### src/rtl/wash_cycle_ctrl.sv
// Washing-machine cycle sequencer: FILL, WASH, RINSE xN, DRAIN, SPIN, OVER with pause/door hold and abort.
// Optional prewash phase (code 7) enabled by defining WASH_PREWASH_EN.
module wash_cycle_ctrl #(
    parameter int CNT_W      = 12,
    parameter int FILL_T     = 120,
    parameter int WASH_T     = 1200,
    parameter int RINSE_T    = 600,
    parameter int RINSE_REPS = 2,
    parameter int DRAIN_T    = 180,
    parameter int SPIN_T     = 300,
    parameter int OVER_T     = 30
`ifdef WASH_PREWASH_EN
    ,
    parameter int PREWASH_T  = 300
`endif
) (
    input  logic             clk,
    input  logic             rst,
    input  logic             start,
`ifdef WASH_PREWASH_EN
    input  logic             prewash,
`endif
    input  logic             pause,
    input  logic             door_open,
    input  logic             abort,
    output logic [2:0]       phase,
    output logic [CNT_W-1:0] phase_timer,
    output logic [3:0]       rinse_num,
    output logic             held,
    output logic             aborted,
    output logic             done,
    output logic             busy,
    output logic             door_lock,
    output logic             valve,
    output logic             motor,
    output logic             motor_fast,
    output logic             pump
);

    localparam longint TMAX = longint'(1) << CNT_W;

    function automatic bit t_ok(input int t);
        return (t >= 1) && (longint'(t) < TMAX);
    endfunction

`ifdef WASH_PREWASH_EN
    localparam bit PRE_OK = t_ok(PREWASH_T);
`else
    localparam bit PRE_OK = 1'b1;
`endif
    localparam bit PARAMS_OK = t_ok(FILL_T) && t_ok(WASH_T) && t_ok(RINSE_T) && t_ok(DRAIN_T)
                            && t_ok(SPIN_T) && t_ok(OVER_T) && PRE_OK
                            && (RINSE_REPS >= 1) && (RINSE_REPS <= 15);

    if (!PARAMS_OK) begin : g_param_check
        $error("wash_cycle_ctrl: phase durations must be in 1..2^CNT_W-1 and RINSE_REPS in 1..15");
    end

    localparam logic [CNT_W-1:0] FILL_L  = CNT_W'(FILL_T);
    localparam logic [CNT_W-1:0] WASH_L  = CNT_W'(WASH_T);
    localparam logic [CNT_W-1:0] RINSE_L = CNT_W'(RINSE_T);
    localparam logic [CNT_W-1:0] DRAIN_L = CNT_W'(DRAIN_T);
    localparam logic [CNT_W-1:0] SPIN_L  = CNT_W'(SPIN_T);
    localparam logic [CNT_W-1:0] OVER_L  = CNT_W'(OVER_T);
    localparam logic [3:0]       REPS_L  = 4'(RINSE_REPS);
`ifdef WASH_PREWASH_EN
    localparam logic [CNT_W-1:0] PRE_L   = CNT_W'(PREWASH_T);
`endif

    typedef enum logic [2:0] {
        S_IDLE    = 3'd0,
        S_FILL    = 3'd1,
        S_WASH    = 3'd2,
        S_RINSE   = 3'd3,
        S_DRAIN   = 3'd4,
        S_SPIN    = 3'd5,
        S_OVER    = 3'd6
`ifdef WASH_PREWASH_EN
        ,
        S_PREWASH = 3'd7
`endif
    } state_t;

    state_t state;
    logic   hold_req;
    logic   motor_ph;
`ifdef WASH_PREWASH_EN
    logic   prewash_sel;
`endif

    assign hold_req = pause | door_open;

    // held tracks the hold request only in busy phases, so it is forced low on entry to IDLE/OVER.
    always_ff @(posedge clk) begin
        if (rst) begin
            state       <= S_IDLE;
            phase_timer <= '0;
            rinse_num   <= '0;
            held        <= 1'b0;
            aborted     <= 1'b0;
`ifdef WASH_PREWASH_EN
            prewash_sel <= 1'b0;
`endif
        end else if (abort && busy) begin
            state       <= S_DRAIN;
            phase_timer <= DRAIN_L;
            rinse_num   <= '0;
            aborted     <= 1'b1;
            held        <= hold_req;
        end else if (held) begin
            held <= hold_req;
        end else begin
            held <= hold_req && busy;
            if (state == S_IDLE) begin
                if (start && !door_open) begin
                    state       <= S_FILL;
                    phase_timer <= FILL_L;
                    aborted     <= 1'b0;
                    held        <= hold_req;
`ifdef WASH_PREWASH_EN
                    prewash_sel <= prewash;
`endif
                end
            end else if (phase_timer == CNT_W'(1)) begin
                case (state)
                    S_FILL: begin
`ifdef WASH_PREWASH_EN
                        state       <= prewash_sel ? S_PREWASH : S_WASH;
                        phase_timer <= prewash_sel ? PRE_L : WASH_L;
`else
                        state       <= S_WASH;
                        phase_timer <= WASH_L;
`endif
                    end
`ifdef WASH_PREWASH_EN
                    S_PREWASH: begin
                        state       <= S_WASH;
                        phase_timer <= WASH_L;
                    end
`endif
                    S_WASH: begin
                        state       <= S_RINSE;
                        phase_timer <= RINSE_L;
                        rinse_num   <= 4'd1;
                    end
                    S_RINSE: begin
                        if (rinse_num < REPS_L) begin
                            phase_timer <= RINSE_L;
                            rinse_num   <= rinse_num + 4'd1;
                        end else begin
                            state       <= S_DRAIN;
                            phase_timer <= DRAIN_L;
                            rinse_num   <= '0;
                        end
                    end
                    S_DRAIN: begin
                        if (aborted) begin
                            state       <= S_IDLE;
                            phase_timer <= '0;
                            held        <= 1'b0;
                        end else begin
                            state       <= S_SPIN;
                            phase_timer <= SPIN_L;
                        end
                    end
                    S_SPIN: begin
                        state       <= S_OVER;
                        phase_timer <= OVER_L;
                        held        <= 1'b0;
                    end
                    default: begin
                        state       <= S_IDLE;
                        phase_timer <= '0;
                        rinse_num   <= '0;
                        held        <= 1'b0;
                    end
                endcase
            end else begin
                phase_timer <= phase_timer - CNT_W'(1);
            end
        end
    end

`ifdef WASH_PREWASH_EN
    assign motor_ph = (state == S_WASH) || (state == S_RINSE) || (state == S_SPIN) || (state == S_PREWASH);
`else
    assign motor_ph = (state == S_WASH) || (state == S_RINSE) || (state == S_SPIN);
`endif

    assign phase      = state;
    assign busy       = (state != S_IDLE) && (state != S_OVER);
    assign door_lock  = busy;
    assign done       = (state == S_OVER);
    assign valve      = (state == S_FILL) && !held;
    assign motor      = motor_ph && !held;
    assign motor_fast = (state == S_SPIN) && !held;
    assign pump       = ((state == S_DRAIN) || (state == S_SPIN)) && !held;

endmodule

### config.mk
export PLATFORM = asap7
export DESIGN_NAME = wash_cycle_ctrl
export DESIGN_NICKNAME = d
export VERILOG_FILES = /design/src/rtl/wash_cycle_ctrl.sv
export SDC_FILE = /design/constraint.sdc
export NUM_CORES = 1
export LEC_CHECK = 0
export ABC_AREA = 1
export BUFFER_PORTS_ARGS = -buffer_cell BUFx2_ASAP7_75t_R
export CORE_MARGIN = 1
export CORE_UTILIZATION = 51
export CORNER = TC
export DETAILED_ROUTE_END_ITERATION = 16
export GPL_ROUTABILITY_DRIVEN = 0
export PLACE_DENSITY_LB_ADDON = 0.2
export SLEW_MARGIN = 20
export SYNTH_ARGS = -nofsm -noshare
export SYNTH_HDL_FRONTEND = slang
export SYNTH_SLANG_ARGS = --single-unit
### constraint.sdc
# times in ps, capacitances in fF
create_clock -name clk -period 260 [get_ports clk]
set_input_delay 52 -clock clk [delete_from_list [all_inputs] [get_ports clk]]
set_output_delay 52 -clock clk [all_outputs]
set_load 1 [all_outputs]
Yosys cells after proc, flatten, opt, wreduce, memory -nomap -nowiden
Index checks and enable logic that the tools add are counted.
{"block": "word_totals", "reg_bits": 21, "word_cells": 84, "out_inout_bits": 28, "inputBits": 6}
{"block": "classes", "muxes": 29, "n_reduce_logical": 28, "n_eq_ne": 13, "n_addsub": 2, "order_cmp": 1, "bitwise": 4}
{"cell": "case mux 11 bit (5 select lines)", "n": 1}
{"cell": "2-to-1 mux 12 bit", "n": 3}
{"cell": "2-to-1 mux 3 bit", "n": 7}
{"cell": "2-to-1 mux 8 bit", "n": 2}
{"cell": "case mux 3 bit (5 select lines)", "n": 1}
{"cell": "== test 12 x 1 -> 1 bit (second input constant)", "n": 1}
{"cell": "case mux 4 bit (3 select lines)", "n": 1}
{"cell": "AND reduction 4 bit", "n": 3}
{"cell": "subtractor 12 x 1 -> 12 bit (second input constant)", "n": 1}
{"cell": "2-to-1 mux 1 bit", "n": 10}
{"cell": "2-to-1 mux 10 bit", "n": 1}
{"cell": "== test 3 bit (second input constant)", "n": 3}
{"cell": "2-to-1 mux 9 bit", "n": 1}
{"cell": "logical AND 1 bit", "n": 8}
{"cell": "== test 3 x 2 -> 1 bit (second input constant)", "n": 2}
{"cell": "!= test 3 bit (second input constant)", "n": 2}
{"cell": "nonzero test 2 bit", "n": 3}
{"cell": "nonzero test 3 bit", "n": 2}
{"cell": "OR reduction 3 bit", "n": 2}
{"cell": "adder 4 x 1 -> 4 bit (second input constant)", "n": 1}
{"cell": "< comparator 4 x 2 -> 1 bit (second input constant)", "n": 1}
{"cell": "2-to-1 mux 4 bit", "n": 1}
{"cell": "!= test 2 x 1 -> 1 bit (second input constant)", "n": 2}
{"cell": "!= test 4 bit (second input constant)", "n": 1}
{"cell": "other kinds (11)", "n": 17}

Longest topological paths before layout
Gate-level depths: netlist (run 1).
{"block": "logic_depth", "depth_word": 9, "depth_mapped": 10, "mapped_depth_nobuf": 9}

Least setup slack after synthesis (run 1)
OpenSTA, ideal clock, no wires.
{"block": "synth_timing", "kind": "register -> register", "startpoint": "reg state[0], in the netlist phase[0]", "endpoint": "reg state[0], in the netlist phase[0]", "path_stages_with_launch": 10, "synth_period_minus_slack_ps": 273.1, "arrival_time_ps": 254.0, "path_slack_ps": -13.1, "t_required_ps": 240.8, "setup_time_ps": 19.2, "path_buffers": 0, "path_cell_list": "DFFHQNx1 > NAND2x2 > NOR2x2 > INVx6 > NAND2x2 > NOR2x2 > NOR2x2 > INVx5 > AO21x2 > NOR2x2"}
{"block": "synth_via", "elab_chain_cells": 4, "elab_cells_between_ends": 18, "classes_between": "eq/ne: 8; mux: 3; reduce/logical: 7"}
{"element": "start, declared", "line_no": "84", "source": "state_t state;"}
{"element": "start signal, assigned", "line_no": "96", "source": "state <= S_IDLE;"}
{"element": "start signal, assigned", "line_no": "105", "source": "state <= S_DRAIN;"}
{"element": "start signal, assigned", "line_no": "116", "source": "state <= S_FILL;"}
{"element": "== test 3 bit, or another cell as far along", "line_no": "125", "source": "case (state)"}
{"element": "case mux 3 bit (5 select lines) or logical AND 1 bit (tied branches)", "line_no": "125, 191"}
{"element": "2-to-1 mux 3 bit or logical AND 1 bit (tied branches)", "line_no": "124, 104"}
{"element": "2-to-1 mux 3 bit or OR reduction 2 bit (tied branches)"}
Several ways; a longest one is shown, not always the timed one. The select of a mux whose other input is x is not followed.
A chain may end at the register's enable or synchronous reset.

Final worst setup path (run 1)
{"block": "layout_timing", "startpoint": "reg state[2], in the netlist phase[2]", "endpoint": "out done"}
{"block": "layout_via", "elab_chain_cells": 1}
{"element": "== test 3 bit", "line_no": "193", "source": "assign done = (state == S_OVER);"}
{"element": "end, declared", "line_no": "31", "source": "output logic done,"}
Every way passes these cells.

==> run_results.csv, run 1 <==
group,metric,value,unit
logic_synthesis,ys_seq_area_frac,0.232,
clock_network,max-clock-path-buffers,2,
timing,fmaxAchievable,3530,MHz
logic_synthesis,postSynthCellCount,212,
timing,timing.final.crit_share,1.09,
pwr,power.density_cell_area,26600,nW/um^2
floorplan,io_pins,34,
placement,place.detailed.instances,319,
route,route.detailed.drc,0,
clock_network,tritoncts,"done",
clock_network,h_tree_levels,1,
finish,register_area,5.55,um^2
global_route,grt_start_max_net_pins,11,
logic_synthesis,syn_area,23.8,um^2
finish,fin_area,33.1,um^2
finish,layout.cells.non_filler,346,
floorplan,die_area,78.1,um^2
critical_path,crit_path_end_kind,"output port",
finish,n_antenna_cell,0,
critical_path,worst-setup-path-type,"flop to output port",
logic_synthesis,syn_avg_cell_area,0.112,um^2
route,drtPass1Iterations,2,
logic_synthesis,synth.ff_latch_count,19,
finish,number_of_nets_in_the_layout,303,
finish,areaGrowthSynthToFinish,38.9,%
critical_path,worst_ep_arrival_time,232,ps
route,drtAntennaViolNets,0,
critical_path,path_delay_family,"buffers and inverters",
timing,tightestPinTransition,51.9,ps
floorplan,horizontal_die_dimension,8.84,um
global_route,global_route.usage.total,0.0854,
route,via_total_after_detailed_routing,2042,
timing,timing.final.max_slew_violations,0,
critical_path,critical_path.startpoint_type,"flop",
timing,report.final.hold_viol_count,0,
timing,holdWs,26.2,ps
clock_network,cts_root_buffer,"BUFx2_ASAP7_75t_R",
floorplan,initial_core_util,0.519,
global_route,wire_length_of_the_first_global_routing_pass,847,um
route,first_iter_violations,22,
route,wire_per_inst,1.55,um
timing,finalWorstSetupSlack,-23.6,ps
logic_synthesis,synth_cell_type_count,28,
placement,post_dp_cell_area,29.9,um^2
route,postRouteWirelength,538,um
clock_network,clkLatencyLatePin,48,ps
route,vias_per_cell,5.90,
run,max_cap_violations,0,
timing,setup_viol,17,
clock_network,cts_num_sinks,19,
floorplan,design.core.area,45.9,um^2
floorplan,placementRows,25,
logic_synthesis,fraction_of_registers_with_async_set_or_reset_after_synthesis,0,
pwr,power.leakage,34.3,nW
logic_synthesis,synth.yosys.warnings,1,
critical_path,critical_path_buffer_and_inverter_count,4,
finish,drive_above_1_share,0.466,
pwr,irDropWorstVdd,0.00541,V
status,failed_checks,"negative setup slack",
global_route,globalRoute.totalOverflow,0,
critical_path,required_time_reported_for_the_critical_path_endpoint,208,ps
timing,period_needed,284,ps
placement,preCtsSetupSlack,1.68,ps
critical_path,crit_path_max_fanout,4,
clock_network,clk_transition_reported_paths,37,ps
logic_synthesis,synthFlopType,"DFFHQNx1_ASAP7_75t_R",
placement,place_hpwl,424,um
min_path,hold_path.class,"input port to flop",
finish,fill_cells,261,
status,run_status,"finished with violations",
timing,timing.slew.headroom,0.838,
critical_path,max_stage_delay,66,ps
clock_network,cts_hold_buf,0,
clock_network,cts_inserted_buffers,3,
floorplan,dieHeight,8.84,um
global_route,number_of_global_route_vias_before_repair,1899,
finish,area_taken_by_multi_input_logic_gates,15.7,um^2
timing,rsz0062_at_grt,"true",
critical_path,crit_chain,"BUFx6f -> NOR2x1 -> NAND2x1 -> BUFx3 -> INVx1 -> BUFx2",
placement,io_buffer_count,31,
critical_path,crit_path_top_delay_cell,"DFFHQNx1_ASAP7_75t_R",
timing,skew,5.17,ps
==> worst reg2reg max path, stage by stage, from the launching register on <==
cell and delay, ps:
DFFHQNx1_ASAP7_75t_R 66, BUFx6f_ASAP7_75t_R 27, NOR2x1_ASAP7_75t_R 17, NAND2x1_ASAP7_75t_R 19, NAND2x2_ASAP7_75t_R 18, BUFx6f_ASAP7_75t_R 20
NOR2x2_ASAP7_75t_R 17, NOR2x2_ASAP7_75t_R 20, INVx5_ASAP7_75t_R 17, AO21x2_ASAP7_75t_R 32, NOR2x2_ASAP7_75t_R 11
==> registers in the layout, indices dropped and copies added (netlist names) <==
register,count
rinse_num,2
held,1
aborted,1
phase,3
phase_timer,12
==> final cells by class <==
class | instances | share of cell area
clock buffers | 4 | 0.00881
well taps | 50 | 0.0440
flip-flops and latches | 19 | 0.168
tie cells | 2 | 0.00264
multi-input cells | 145 | 0.475
inverters | 39 | 0.0634
repair buffers | 87 | 0.239
==> path summary, 6_finish.rpt <==
| check | startpoint | end | slack [ps] | depth (start not counted) |
|---|---|---|---|---|
| worst max register to register | phase[2] | phase[0] | -10 | 10 |
| worst max-delay path | phase[2] | done | -24 | 6 |
| worst min-delay path | rst | phase_timer[5] | 26 | 2 |
| worst min register to register | phase_timer[10] | phase_timer[10] | 70 | 3 |
==> cells in the mapped netlist, types with 5 or more instances <==
master	count	area [um^2]
AND2x2_ASAP7_75t_R	10	0.875
AO21x1_ASAP7_75t_R	16	1.40
AOI21x1_ASAP7_75t_R	17	1.98
DFFHQNx1_ASAP7_75t_R	19	5.54
INVx1_ASAP7_75t_R	31	1.36
INVx2_ASAP7_75t_R	5	0.292
NAND2x1_ASAP7_75t_R	22	1.92
NAND3x1_ASAP7_75t_R	8	1.28
NOR2x1_ASAP7_75t_R	24	2.10
NOR2x2_ASAP7_75t_R	6	0.875
OA21x2_ASAP7_75t_R	7	0.714
OAI21x1_ASAP7_75t_R	17	1.98
==> cell families (layout without fill, tap and decap cells) <==
logic type	after synthesis	after routing	share of synthesized area
xor gates and xnor gates	4	4	0.0269
AOI/OAI and AO/OA	59	59	0.267
buffers and inverters	47	130	0.117
DFF	19	19	0.232
and+or+nand+nor	82	82	0.355
other	1	2	0.00183
==> per-layer routing <==
layer	routed length (um)	global-route usage	vias to the layer above
M3	269	0.179	105
M4	49	0.0229	19
M5	10	0.0184	0
M1	-	-	832
M6	0	0	0
M2	208	0.190	1086
M7	0	0	-
==> layout by cell type (no fill, tap or decap), drive strengths merged <==
cell | synthesis | routed
BUF | 8 | 91
INV | 39 | 39
NOR2 | 30 | 30
NAND2 | 24 | 24
DFFHQN | 19 | 19
AOI21 | 17 | 17
OAI21 | 17 | 17
AO21 | 17 | 17
AND2 | 10 | 10
NAND3 | 8 | 8
OA21 | 7 | 7
XOR2 | 4 | 4
OR3 | 3 | 3
NOR3 | 3 | 3
AND3 | 3 | 3
TIELO | 1 | 2
AOI211 | 1 | 1
AND4 | 1 | 1
==> metrics by stage <==
stage / TNS (ps) / power [W] / utilization
finish: -191 / 0.000879 / 0.721
global route: -299 / 0.000912 / 0.721
CTS: -130 / 0.000830 / 0.693
detailed placement: 0 / 0.000743 / 0.651
global placement: 0 / 0.000740 / 0.651
floorplan: -15.7 / 0.000584 / -
==> power breakdown <==
| group | switching (W) | internal, W | leakage, nW |
|---|---|---|---|
| clock network | 0.0000285 | 0.0000157 | 0.273 |
| logic | 0.000351 | 0.000327 | 29.8 |
| registers | 0.0000234 | 0.000133 | 4.29 |
| total | 0.000403 | 0.000476 | 34.3 |
==> timing repair <==
action                     CTS  global route
pin swaps                   14             6
setup endpoints to repair    9            22
gates resized for setup     10            18
setup buffers               16             9
Note: power is estimated with default switching activity, not from simulation.
==> inputs of run 2 (changes only) <==
CORE_UTILIZATION = 61   (was 51)
SKIP_CTS_REPAIR_TIMING = 1   (was not set)
clock period = 350 ps   (was 260 ps; I/O delays follow)
==> run 2 against run 1 <==
  * The flow now finishes without violations
  * First-iteration DRC count grew 9.1%
  * Hold slack gained 18 ps
  * Clock power shrank 27%
  * Die area shrank 13%
  * Largest cell class unchanged
  * Critical path depth is the same
==> run_results.csv, run 2 (same netlist as run 1, synthesis figures left out) <==
group,metric,value,unit
timing,rsz0062_at_grt,"false",
timing,setup_viol,0,
route,postRouteWirelength,463,um
timing,timing.final.crit_share,0.951,
pwr,power.leakage,23.4,nW
critical_path,crit_path_frequent_cell,"NAND2x2_ASAP7_75t_R",
pwr,irDropWorstVdd,0.00525,V
floorplan,dieHeight,8.25,um
timing,finalWorstSetupSlack,17.3,ps
critical_path,critical_path.startpoint,"phase[2]",
placement,post_dp_cell_area,26.9,um^2
clock_network,cts_root_buffer,"BUFx2_ASAP7_75t_R",
critical_path,rrSetupSlack,48,ps
floorplan,initial_core_util,0.646,
critical_path,regToRegEndpoint,"phase_timer[1]",
timing,period_needed,333,ps
route,wire_per_inst,1.61,um
pwr,power.density_cell_area,18900,nW/um^2
finish,fin_area,27.2,um^2
finish,layout.cells.most_common,"BUFx2_ASAP7_75t_R",
route,m2_length,178,um
timing,timing.slew.headroom,0.751,
min_path,hold_path.class,"input port to flop",
finish,drive_above_1_share,0.317,
global_route,global_route.usage.total,0.0884,
finish,largest_register_ffs,12,
clock_network,max-clock-path-buffers,2,
critical_path,crit-reg2reg-launch,"phase[2]",
timing,fmaxAchievable,3010,MHz
route,first_iter_violations,24,
floorplan,design.core.area,36.9,um^2
finish,layout.cells.most_common_list,"BUFx2_ASAP7_75t_R (35), INVx1_ASAP7_75t_R (31), NOR2x1_ASAP7_75t_R (24)",
floorplan,placementRows,22,
clock_network,clkLatencyLatePin,48,ps
route,m3_length,225,um
clock_network,cts_num_sinks,19,
critical_path,cp-endpoint,"door_lock",
critical_path,crit_path_end_kind,"output port",
critical_path,max_stage_delay,87,ps
global_route,m2_usage,0.193,
floorplan,die_area,68.1,um^2
critical_path,crit_path_max_fanout,7,
timing,skew,4.83,ps
critical_path,worst_r2r_path_depth,7,
finish,areaGrowthSynthToFinish,14.1,%
route,drtPass1Iterations,3,
run,max_cap_violations,0,
global_route,globalRoutem4Util,0.0227,
global_route,layer_with_the_highest_usage,"M2",
clock_network,clk_transition_reported_paths,36,ps
placement,preCtsSetupSlack,44.7,ps
status,run_status,"completed",
timing,tightestPinTransition,79.6,ps
route,vias_per_cell,6.24,
critical_path,required_time_reported_for_the_critical_path_endpoint,280,ps
critical_path,crit_chain,"NAND2x2 -> NOR2x2 -> INVx6 -> NAND2x2 -> INVx1 -> BUFx2",
timing,setup-tns-final,0,ps
critical_path,worst_ep_arrival_time,263,ps
floorplan,io_pins,34,
route,routed-wl-m4,39,um
clock_network,h_tree_levels,1,
timing,report.final.hold_viol_count,0,
timing,timing.final.max_slew_violations,0,
route,drtAntennaViolNets,0,
clock_network,cts_inserted_buffers,3,
placement,place_hpwl,388,um
critical_path,worst-setup-path-type,"flop to output port",
clock_network,tritoncts,"done",
route,route.detailed.drc,0,
finish,number_of_nets_in_the_layout,250,
route,via_total_after_detailed_routing,1791,
critical_path,crit_path_top_delay_cell,"DFFHQNx2_ASAP7_75t_R",
global_route,number_of_global_route_vias_before_repair,1685,
global_route,wire_length_of_the_first_global_routing_pass,759,um
global_route,grt_start_max_net_pins,11,
finish,n_antenna_cell,0,
global_route,grt_use_m3,0.179,
finish,largest-register,"phase_timer",
global_route,globalRoute.totalOverflow,0,
critical_path,critical_path.startpoint_type,"flop",
floorplan,horizontal_die_dimension,8.25,um
placement,io_buffer_count,31,
run 2: cell count changes in the layout (fill, tap and decap cells not counted), moves of 2 or more:
cell	change
BUFx3_ASAP7_75t_R	-49
BUFx6f_ASAP7_75t_R	-11
BUFx2_ASAP7_75t_R	+7
INVx1_ASAP7_75t_R	+3
NOR2x1_ASAP7_75t_R	+2
NOR2x2_ASAP7_75t_R	-2
run 2: worst min path at each step:
stage,from,endpoint,slack (ps),cells past startpoint
2_1_floorplan,phase_timer[8],phase_timer[8],70,2
3_3_place_gp,phase_timer[10],phase_timer[10],70,3
3_5_place_dp,phase_timer[10],phase_timer[10],73,3
4_1_cts,rst,aborted,45,2
5_1_grt,rst,aborted,45,2
6_report,rst,aborted,44,2
run 2: power by group:
group	leakage [nW]	total, W	internal (W)	switching, W
combinational	18.8	0.000356	0.000136	0.000220
sequential	4.29	0.000125	0.0000988	0.0000257
clock	0.273	0.0000324	0.0000117	0.0000207
total	23.4	0.000513	0.000247	0.000267
run 2: final cells by class:
type / instances / area (um^2)
Multi-Input combinational cell: 145 / 15.5
Tie cell: 2 / 0.0875
Tap cell: 44 / 1.28
Clock buffer: 4 / 0.292
Inverter: 39 / 2.01
Timing Repair Buffer: 34 / 2.52
Sequential cell: 19 / 5.55
Fill cell: 225 / 9.68
run 2: worst max-delay path: cells and delay by family (launching register included):
family | cells | cell delay (ps)
and+or+nand+nor | 3 | 72
buffers and inverters | 3 | 53
DFF | 1 | 87
run 2: metrics by stage:
step	utilization	total power (W)	instances	hold slack, ps
6_report	0.738	0.000513	287	43.9
5_1_grt	0.738	0.000534	287	45.1
4_1_cts	0.737	0.000513	287	44.8
3_5_place_dp	0.729	0.000483	283	72.9
3_3_place_gp	0.729	0.000482	283	70.3
2_1_floorplan	-	0.000431	213	69.9
run 2: metal layers:
metal / share of wire / vias up
M7: 0 / -
M6: 0 / 0
M5: 0.041 / 0
M4: 0.084 / 25
M3: 0.49 / 89
M2: 0.38 / 951
M1: - / 726
==> inputs of run 3 (changes only) <==
ABC_AREA = not set   (was 1)
CORE_UTILIZATION = 60   (was 61)
RECOVER_POWER = 50   (was not set)
==> run 3 against run 2 <==
  * Routed wire length increased by 9.1%
  * First-iteration DRC count rose by 4.2%
  * Clock skew decreased by 0.88 ps
  * Clock power up 2%
  * Utilization decreased by 3.6 points
  * Maximum frequency is 2.0% lower
  * Setup slack worse by 6.6 ps
  * Sequential power is 11% higher
  * Global-route usage up 0.93 points
  * Largest power group unchanged
==> run_results.csv, run 3 <==
group,metric,value,unit
status,run_status,"completed",
min_path,hold_path.class,"input port to flop",
clock_network,max-clock-path-buffers,2,
route,drtPass1Iterations,3,
logic_synthesis,ys_seq_area_frac,0.253,
placement,place_hpwl,392,um
route,drtAntennaViolNets,0,
finish,layout.cells.most_common,"BUFx2_ASAP7_75t_R",
clock_network,cts_root_buffer,"BUFx2_ASAP7_75t_R",
global_route,layer_with_the_highest_usage,"M3",
global_route,m2_usage,0.200,
timing,rsz0062_at_grt,"false",
logic_synthesis,netlist_top_cells_area,"DFFHQNx1_ASAP7_75t_R (25%), AND3x1_ASAP7_75t_R (8.4%), OA21x2_ASAP7_75t_R (7.9%)",
floorplan,horizontal_die_dimension,8.04,um
clock_network,cts_inserted_buffers,3,
finish,drive_above_1_share,0.415,
pwr,seq_power_share,0.276,
critical_path,crit_path_end_kind,"output port",
floorplan,die_area,64.6,um^2
logic_synthesis,fraction_of_registers_with_async_set_or_reset_after_synthesis,0,
route,via_total_after_detailed_routing,1898,
finish,n_antenna_cell,0,
logic_synthesis,synth_cell_type_count,30,
floorplan,dieHeight,8.04,um
timing,skew,3.95,ps
route,postRouteWirelength,505,um
pwr,irDropWorstVdd,0.00517,V
logic_synthesis,synth.yosys.warnings,1,
floorplan,io_pins,34,
placement,io_buffer_count,31,
run,max_cap_violations,0,
pwr,sw_frac_of_total,0.446,
clock_network,cts_num_sinks,19,
critical_path,worst-setup-path-type,"flop to output port",
critical_path,worst_ep_arrival_time,269,ps
pwr,power_frac_comb,0.659,
route,vias_per_cell,7.27,
timing,report.final.hold_viol_count,0,
critical_path,required_time_reported_for_the_critical_path_endpoint,280,ps
finish,areaGrowthSynthToFinish,14.1,%
timing,timing.final.max_slew_violations,0,
timing,timing.slew.headroom,0.720,
floorplan,design.core.area,35.6,um^2
clock_network,tritoncts,"done",
pwr,switchingPower,0.000224,W
pwr,power.density_cell_area,20100,nW/um^2
global_route,grt_start_max_net_pins,16,
critical_path,critical_path.startpoint_type,"flop",
pwr,clock_power_share,0.066,
route,wire_per_inst,1.93,um
pwr,internal_power,0.000278,W
clock_network,clk_transition_reported_paths,36,ps
route,first_iter_violations,25,
clock_network,h_tree_levels,1,
global_route,wire_length_of_the_first_global_routing_pass,817,um
global_route,globalRoute.totalOverflow,0,
finish,largest-register,"phase_timer",
logic_synthesis,yosysTopAreaCell,"DFFHQNx1_ASAP7_75t_R",
pwr,power.leakage,21.9,nW
floorplan,placementRows,22,
logic_synthesis,postSynthCellCount,191,
logic_synthesis,synth.cells.most_frequent,"AND3x1_ASAP7_75t_R (21), INVx1_ASAP7_75t_R (21), DFFHQNx1_ASAP7_75t_R (19)",
timing,holdWs,39.3,ps
timing,setup_viol,0,
logic_synthesis,synth_top_area_share,0.253,
global_route,number_of_global_route_vias_before_repair,1847,
finish,layout.cells.most_common_list,"BUFx2_ASAP7_75t_R (36), INVx1_ASAP7_75t_R (22), AND3x1_ASAP7_75t_R (21)",
timing,tightestPinTransition,89.5,ps
clock_network,clkLatencyLatePin,48,ps
logic_synthesis,syn_area,21.9,um^2
finish,largest_register_ffs,12,
logic_synthesis,synth.ff_latch_count,19,
floorplan,initial_core_util,0.615,
route,route.detailed.drc,0,
finish,number_of_nets_in_the_layout,224,
timing,timing.final.crit_share,0.970,
global_route,global_route.usage.total,0.0977,
timing,period_needed,339,ps
finish,finalCoreUtilization,0.701,
logic_synthesis,synthFlopType,"DFFHQNx1_ASAP7_75t_R",
logic_synthesis,syn_avg_cell_area,0.115,um^2
timing,fmaxAchievable,2950,MHz
global_route,globalRoutem4Util,0.0252,
critical_path,crit_path_max_fanout,15,
global_route,grt_use_m3,0.205,
==> run 3: changes by cell type after synthesis, moves of 9 or more <==
cell                 change
AOI21x1_ASAP7_75t_R     -13
OA21x2_ASAP7_75t_R      +10
NAND2x1_ASAP7_75t_R     -13
OA211x2_ASAP7_75t_R      +9
NOR2x1_ASAP7_75t_R      -19
INVx1_ASAP7_75t_R       -10
AND3x1_ASAP7_75t_R      +18
OAI21x1_ASAP7_75t_R     -14
==> run 3: path summary, 6_finish.rpt <==
check,startpoint,endpoint,slack [ps],cells after the start
worst max-delay path,phase[2],motor,11,5
worst min-delay path,rst,aborted,39,2
worst max register to register,phase[1],phase[0],46,6
worst min register to register,phase_timer[8],phase_timer[8],77,2
==> run 3: per-layer routing <==
| layer | part of all wire | vias up | wire length [um] |
|---|---|---|---|
| M7 | 0 | - | 0 |
| M6 | 0 | 0 | 0 |
| M5 | 0.051 | 0 | 26 |
| M4 | 0.091 | 28 | 46 |
| M3 | 0.50 | 146 | 252 |
| M2 | 0.36 | 995 | 180 |
| M1 | - | 729 | - |
==> run 3: power groups by stage <==
stage	clock, W	sequential (W)	combinational, W
3_5_place_dp	0	0.000141	0.000328
4_1_cts	0.0000329	0.000138	0.000329
3_3_place_gp	0	0.000140	0.000324
5_1_grt	0.0000349	0.000140	0.000343
2_1_floorplan	0	0.000129	0.000284
6_report	0.0000331	0.000139	0.000331
==> run 3: logic make-up after synthesis <==
| family | share of synthesized area |
|---|---|
| and+or+nand+nor | 0.338 |
| AOI/OAI and AO/OA | 0.271 |
| buffers and inverters | 0.0986 |
| DFF | 0.253 |
| xor gates and xnor gates | 0.0366 |
| other | 0.00200 |
==> run 3: layout make-up <==
type | instances | area [um^2]
Multi-Input combinational cell | 134 | 14.1
Fill cell | 217 | 10.6
Sequential cell | 19 | 5.55
Timing Repair Buffer | 35 | 2.60
Tap cell | 44 | 1.28
Inverter | 23 | 1.02
Clock buffer | 4 | 0.292
Tie cell | 2 | 0.0875
==> run 3: metrics by stage <==
stage          cell area [um^2]  TNS [ps]  total power [W]  instances  setup WS [ps]
2_1_floorplan              21.9         0         0.000413        192           84.4
3_3_place_gp               24.7         0         0.000464        257           51.0
3_5_place_dp               24.7         0         0.000469        257           44.9
4_1_cts                    25.0     -3.14         0.000500        261          -3.14
5_1_grt                    25.0         0         0.000518        261           2.28
6_report                   25.0         0         0.000503        261           10.6
==> run 3: worst max-delay path, cell delays in order (launching register included) <==
cell	delay, ps
DFFHQNx2_ASAP7_75t_R	96
NAND3x1_ASAP7_75t_R	45
NAND2x1_ASAP7_75t_R	24
NOR2x1_ASAP7_75t_R	17
AO21x1_ASAP7_75t_R	18
BUFx2_ASAP7_75t_R	19
